--- config.mk ---
export PLATFORM = ihp-sg13g2
export DESIGN_NAME = fir_channel_scheduler
export DESIGN_NICKNAME = d
export VERILOG_FILES = /design/src/rtl/fir_channel_scheduler.sv
export SDC_FILE = /design/constraint.sdc
export NUM_CORES = 1
export LEC_CHECK = 0
export BUFFER_PORTS_ARGS = -buffer_cell sg13g2_buf_2
export CAP_MARGIN = 20
export CORE_UTILIZATION = 35
export DETAILED_ROUTE_END_ITERATION = 16
export GPL_TIMING_DRIVEN = 0
export PLACE_DENSITY = 0.54
export RECOVER_POWER = 50
export SETUP_SLACK_MARGIN = 0.1
export SYNTH_ARGS = -nofsm -noshare
export SYNTH_HDL_FRONTEND = slang
export SYNTH_SLANG_ARGS = --single-unit
--- constraint.sdc ---
create_clock -name clk_in -period 0.84 [get_ports clk_in]
set_input_delay 0.084 -clock clk_in [delete_from_list [all_inputs] [get_ports clk_in]]
set_output_delay 0.084 -clock clk_in [all_outputs]
set_load 0.01 [all_outputs]
--- src/rtl/fir_channel_scheduler.sv ---
// rtl/fir_channel_scheduler.sv - round-robin job scheduler sharing one serial-MAC FIR engine across channels

module fir_channel_scheduler #(
    parameter int NUM_CH         = 2,
    parameter int CH_W           = (NUM_CH > 1) ? $clog2(NUM_CH) : 1,
    parameter int TIMEOUT_CYCLES = 64
) (
    input  logic                 clk_in,
    input  logic                 rst_in,
    input  logic [NUM_CH-1:0]    sample_valid_in,
    input  logic [16*NUM_CH-1:0] sample_in,
    input  logic                 ovr_clr_in,
    output logic                 fir_ready_out,
    output logic [15:0]          fir_sample_out,
    output logic [CH_W-1:0]      fir_chan_out,
    input  logic                 fir_done_in,
    input  logic [15:0]          fir_result_in,
    output logic                 result_valid_out,
    output logic [CH_W-1:0]      result_chan_out,
    output logic [15:0]          result_out,
    output logic [NUM_CH-1:0]    overrun_out,
    output logic                 timeout_out,
    output logic                 busy_out
);

    localparam int TW = $clog2(TIMEOUT_CYCLES) + 1;
    localparam logic [TW-1:0] TIMER_LAST = TW'(TIMEOUT_CYCLES - 1);

    typedef enum logic [1:0] {
        IDLE    = 2'd0,
        ISSUE   = 2'd1,
        WAIT    = 2'd2,
        CAPTURE = 2'd3
    } state_t;

    state_t             state;
    logic [NUM_CH-1:0]  pending;
    logic [15:0]        pend_data [NUM_CH];
    logic [CH_W-1:0]    last_grant;
    logic [TW-1:0]      timer;

    logic               grant_found;
    logic [CH_W-1:0]    grant_idx;
    logic               grant_fire;
    logic [NUM_CH-1:0]  grant_mask;
    logic [NUM_CH-1:0]  new_ovr;

    // Find the first pending channel after the last one served, wrapping around
    always_comb begin
        int              cand;
        logic [CH_W-1:0] cand_idx;
        grant_found = 1'b0;
        grant_idx   = '0;
        cand        = 0;
        cand_idx    = '0;
        for (int i = 1; i <= NUM_CH; i++) begin
            cand     = (int'(last_grant) + i) % NUM_CH;
            cand_idx = CH_W'(cand);
            if (!grant_found && pending[cand_idx]) begin
                grant_found = 1'b1;
                grant_idx   = cand_idx;
            end
        end
    end

    // A grant only happens from IDLE; the mask lets a same-cycle strobe re-arm the channel without overrun
    always_comb begin
        grant_fire = (state == IDLE) && grant_found;
        grant_mask = '0;
        if (grant_fire) begin
            grant_mask[grant_idx] = 1'b1;
        end
        new_ovr = sample_valid_in & pending & ~grant_mask;
    end

    // Pending sample store and sticky overrun flags
    always_ff @(posedge clk_in) begin
        if (rst_in) begin
            pending     <= '0;
            overrun_out <= '0;
            for (int k = 0; k < NUM_CH; k++) begin
                pend_data[k] <= '0;
            end
        end else begin
            for (int k = 0; k < NUM_CH; k++) begin
                if (sample_valid_in[k]) begin
                    pend_data[k] <= sample_in[16*k +: 16];
                end
            end
            pending     <= (pending & ~grant_mask) | sample_valid_in;
            overrun_out <= (ovr_clr_in ? '0 : overrun_out) | new_ovr;
        end
    end

    // Job sequencing: grant, start pulse, wait for done or timeout, capture result
    always_ff @(posedge clk_in) begin
        if (rst_in) begin
            state            <= IDLE;
            last_grant       <= CH_W'(NUM_CH - 1);
            timer            <= '0;
            fir_ready_out    <= 1'b0;
            fir_sample_out   <= '0;
            fir_chan_out     <= '0;
            result_valid_out <= 1'b0;
            result_chan_out  <= '0;
            result_out       <= '0;
            timeout_out      <= 1'b0;
        end else begin
            fir_ready_out    <= 1'b0;
            result_valid_out <= 1'b0;
            timeout_out      <= 1'b0;
            case (state)
                IDLE: begin
                    if (grant_fire) begin
                        fir_chan_out   <= grant_idx;
                        fir_sample_out <= pend_data[grant_idx];
                        last_grant     <= grant_idx;
                        fir_ready_out  <= 1'b1;
                        state          <= ISSUE;
                    end
                end
                ISSUE: begin
                    timer <= '0;
                    state <= WAIT;
                end
                WAIT: begin
                    if (fir_done_in) begin
                        state <= CAPTURE;
                    end else if (timer + 1'b1 == TIMER_LAST) begin
                        timer       <= '0;
                        timeout_out <= 1'b1;
                        state       <= IDLE;
                    end else begin
                        timer <= timer + 1'b1;
                    end
                end
                CAPTURE: begin
                    result_out       <= fir_result_in;
                    result_chan_out  <= fir_chan_out;
                    result_valid_out <= 1'b1;
                    state            <= IDLE;
                end
                default: begin
                    state <= IDLE;
                end
            endcase
        end
    end

    assign busy_out = (state != IDLE);

endmodule
==> impl_metrics.env <==
export IMPL_synth_area_mm2=0.00710
export IMPL_synth_top_area_cell="dfrbpq_1"
export IMPL_startpoint_to_endpoint_class_of_the_critical_path="register to primary output"
export IMPL_coreArea_mm2=0.0199
export IMPL_period_needed_ns=0.974
export IMPL_cts_reportedPaths_clkPinSlew_ns=0.03
export IMPL_largest_net_degree_at_the_start_of_global_routing=17
export IMPL_cap_viol_max_count=0
export IMPL_drv_slew=0
export IMPL_yosysSeqAreaShare=0.573
export IMPL_clk_insertion_delay_late_ns=0.30
export IMPL_power_switching_mw=2.08
export IMPL_final_hold_viol_count=0
export IMPL_status="finished with violations"
export IMPL_drv_fanout=1
export IMPL_wire_per_inst_um=23.4
export IMPL_gpl_congestion=0.495
export IMPL_reg2reg_slack_ns=-0.12
export IMPL_yosys_most_used_dff="dfrbpq_1"
export IMPL_most_common_library_cell_in_the_layout_ignoring_fill_and_taps="buf_2"
export IMPL_ys_warnings_count=1
export IMPL_synthesis_area_per_instance_um2=17.1
export IMPL_power_share_sequential=0.502
export IMPL_power_combinational_fraction=0.126
export IMPL_rsz0062_at_grt="yes"
export IMPL_antenna_cells=0
export IMPL_netSwitchingFraction=0.182
export IMPL_postLayoutCoreUtil=0.578
export IMPL_port_buffers=90
export IMPL_fmaxAchievable_mhz=1030
export IMPL_synthDistinctLibCells=28
export IMPL_dpl_hpwl_mm=12.8
export IMPL_wire_length_of_the_first_global_routing_pass_mm=26.5
export IMPL_leakagePower_nw=615
export IMPL_max_slew_worst_pin_slew_ns=0.252
export IMPL_clock_skew_ns=0.00702
export IMPL_setup_worst_path_end_class="primary output"
export IMPL_reg2reg_depth=7
export IMPL_synth_top_area_frac=0.573
export IMPL_grt_overflow_total=0
export IMPL_die_height_um=177
export IMPL_hold_end="state[1]"
export IMPL_ratio_of_total_power_to_cell_area_mw_per_mm2=996
export IMPL_route_vias_total=3740
export IMPL_rows=37
export IMPL_first_drt_iteration_drcs=156
export IMPL_fp_dieW_um=177
export IMPL_start_util=0.357
export IMPL_hold_depth=3
export IMPL_power_frac_clock=0.372
export IMPL_tritoncts="built"
export IMPL_cts_sinks=83
export IMPL_final_layout_size_suffix_gt1_frac=0.298
export IMPL_final_fill_count=1081
export IMPL_failed_checks="max-fanout violations, negative setup slack"
export IMPL_timing_max_slew_rel_slack=0.900
export IMPL_clk_path_buf_depth=2
export IMPL_floorplan_io_pins=94
export IMPL_via_per_inst=5.07
export IMPL_timing_critical_path_arrival_ns=0.89
export IMPL_grt_usage=0.0751
export IMPL_synthTopCellsByArea="dfrbpq_1, a21oi_1, nand2_1"
export IMPL_hold_class="primary input to register"
export IMPL_final_period_utilization=1.16
export IMPL_pint_mw=9.36
export IMPL_postSynthRegisterBits=83
export IMPL_number_of_optimization_iterations_in_the_first_detailed_route_pass=4
export IMPL_htreeDepth=4
export IMPL_synthesis_instances=416
export IMPL_die_area_mm2=0.0315
export IMPL_critical_path_max_fanout=2
export IMPL_mostFrequentLayoutCells="buf_2, tiehi, nand2_1"
export IMPL_layout_setup_ws_ns=-0.134
export IMPL_area_growth_synth_to_finish_pct=61.8
export IMPL_route_detailed_drc=0
export IMPL_min_delay_start="fir_done_in"
export IMPL_capturing_point_of_the_worst_reg2reg_path="timer[2]"
export IMPL_irDropWorstVdd_uv=20100
export IMPL_timing_critical_path_from_type="register"
export IMPL_critical_path_rt_ns=0.76
export IMPL_antenna_found_initial=0
export IMPL_preCtsSetupSlack_ns=-0.462
export IMPL_worst_r2r_startpoint="state[1]"
export IMPL_number_of_setup_violations_in_the_final_report=48
export IMPL_wl_mm=17.3
export IMPL_fin_worst_hold_slack_ns=0.0487
export IMPL_root_buffer="buf_8"
export IMPL_antenna_violating_nets_post_route=0
export IMPL_tapCellCount=0
export IMPL_cts_buffers=17
export IMPL_fin_nets=779
export IMPL_via_count_of_the_first_global_routing_pass=3979
[layer usage]
metal   global-route usage  wire length (um)  vias to the layer above
Metal5                   0                 0                        -
Metal4                   0               226                        0
Metal3               0.116              7310                       43
Metal2               0.193              9740                     1666
Metal1                   -                 -                     2031
[worst max path at each step]
stage,start,endpoint,slack (ns),cells after the start
4_1_cts,state[1],fir_sample_out[4],-0.14,8
6_report,state[1],busy_out,-0.13,6
2_1_floorplan,state[1],fir_sample_out[11],-0.05,7
5_1_grt,state[1],last_grant,-0.18,9
3_5_place_dp,state[1],result_out[3],-0.46,8
3_3_place_gp,timer[2],state[1],-0.17,5
[what timing repair did]
item	in CTS	in global routing
hold endpoints to repair	50	0
pin swaps	29	24
resized for setup	87	42
setup endpoints to repair	80	63
hold buffers	50	0
setup buffers	30	10
gates cloned	0	0
[cell usage after synthesis, types with 2 or more instances]
library cell	instances
buf_1	18
inv_1	4
nor2b_1	4
nand4_1	5
nor2_2	2
nor2_1	10
dfrbpq_1	83
buf_8	4
a21oi_1	77
buf_2	7
nor3_1	5
and2_1	3
buf_4	2
nand2b_1	22
and3_1	16
nor4_1	3
nand3b_1	3
nand2_1	91
a21oi_2	14
a22oi_1	3
nand3_1	13
o21ai_1	21
[critical path, cell delays in order (launching register included)]
cell and delay (ns):
dfrbpq_1 0.18, buf_8 0.08, nor2_2 0.07, inv_2 0.04, buf_1 0.08, buf_8 0.08
buf_8 0.07
[per-stage QoR]
step	TNS (ns)	power, mW	instance area, um^2	cells
floorplan	-0.732	6.31	7800	498
finish	-3.61	11.4	11500	738
detailed placement	-23.30	6.73	8820	616
global route	-5.62	11.8	11500	738
CTS	-3.32	11.4	11200	728
global placement	-6.74	6.67	8620	588
[cell families after synthesis]
family,Yosys count,share of synthesized area
flops,83,0.573
simple gates,181,0.219
buf+inv,36,0.0488
compound gates,115,0.158
other cells,1,0.00102
[area by class of cell]
class	instances	area (um^2)	area share
flip-flops and latches	83	4090	0.356
plain buffers	31	435	0.0379
multi-input cells	296	2950	0.257
inverters	5	30.8	0.00269
clock inverters	13	70.8	0.00616
tie cells	83	602	0.0524
clock buffers	19	764	0.0665
repair buffers	208	2550	0.222
[flip-flops by register name, summed over array words and instances (netlist names)]
register,cells
pend_data,32
fir_sample_out,16
result_out,16
timer,7
overrun_out,2
pending,2
state,2
fir_chan_out,1
fir_ready_out,1
last_grant,1
result_chan_out,1
result_valid_out,1
timeout_out,1
[power groups by stage]
stage | sequential (mW) | clock [mW] | combinational [mW]
global route | 5.76 | 4.49 | 1.57
global placement | 5.79 | 0 | 0.881
detailed placement | 5.79 | 0 | 0.938
CTS | 5.75 | 4.35 | 1.34
floorplan | 5.79 | 0 | 0.521
finish | 5.75 | 4.26 | 1.44
Power figures use the tool's default switching activity.
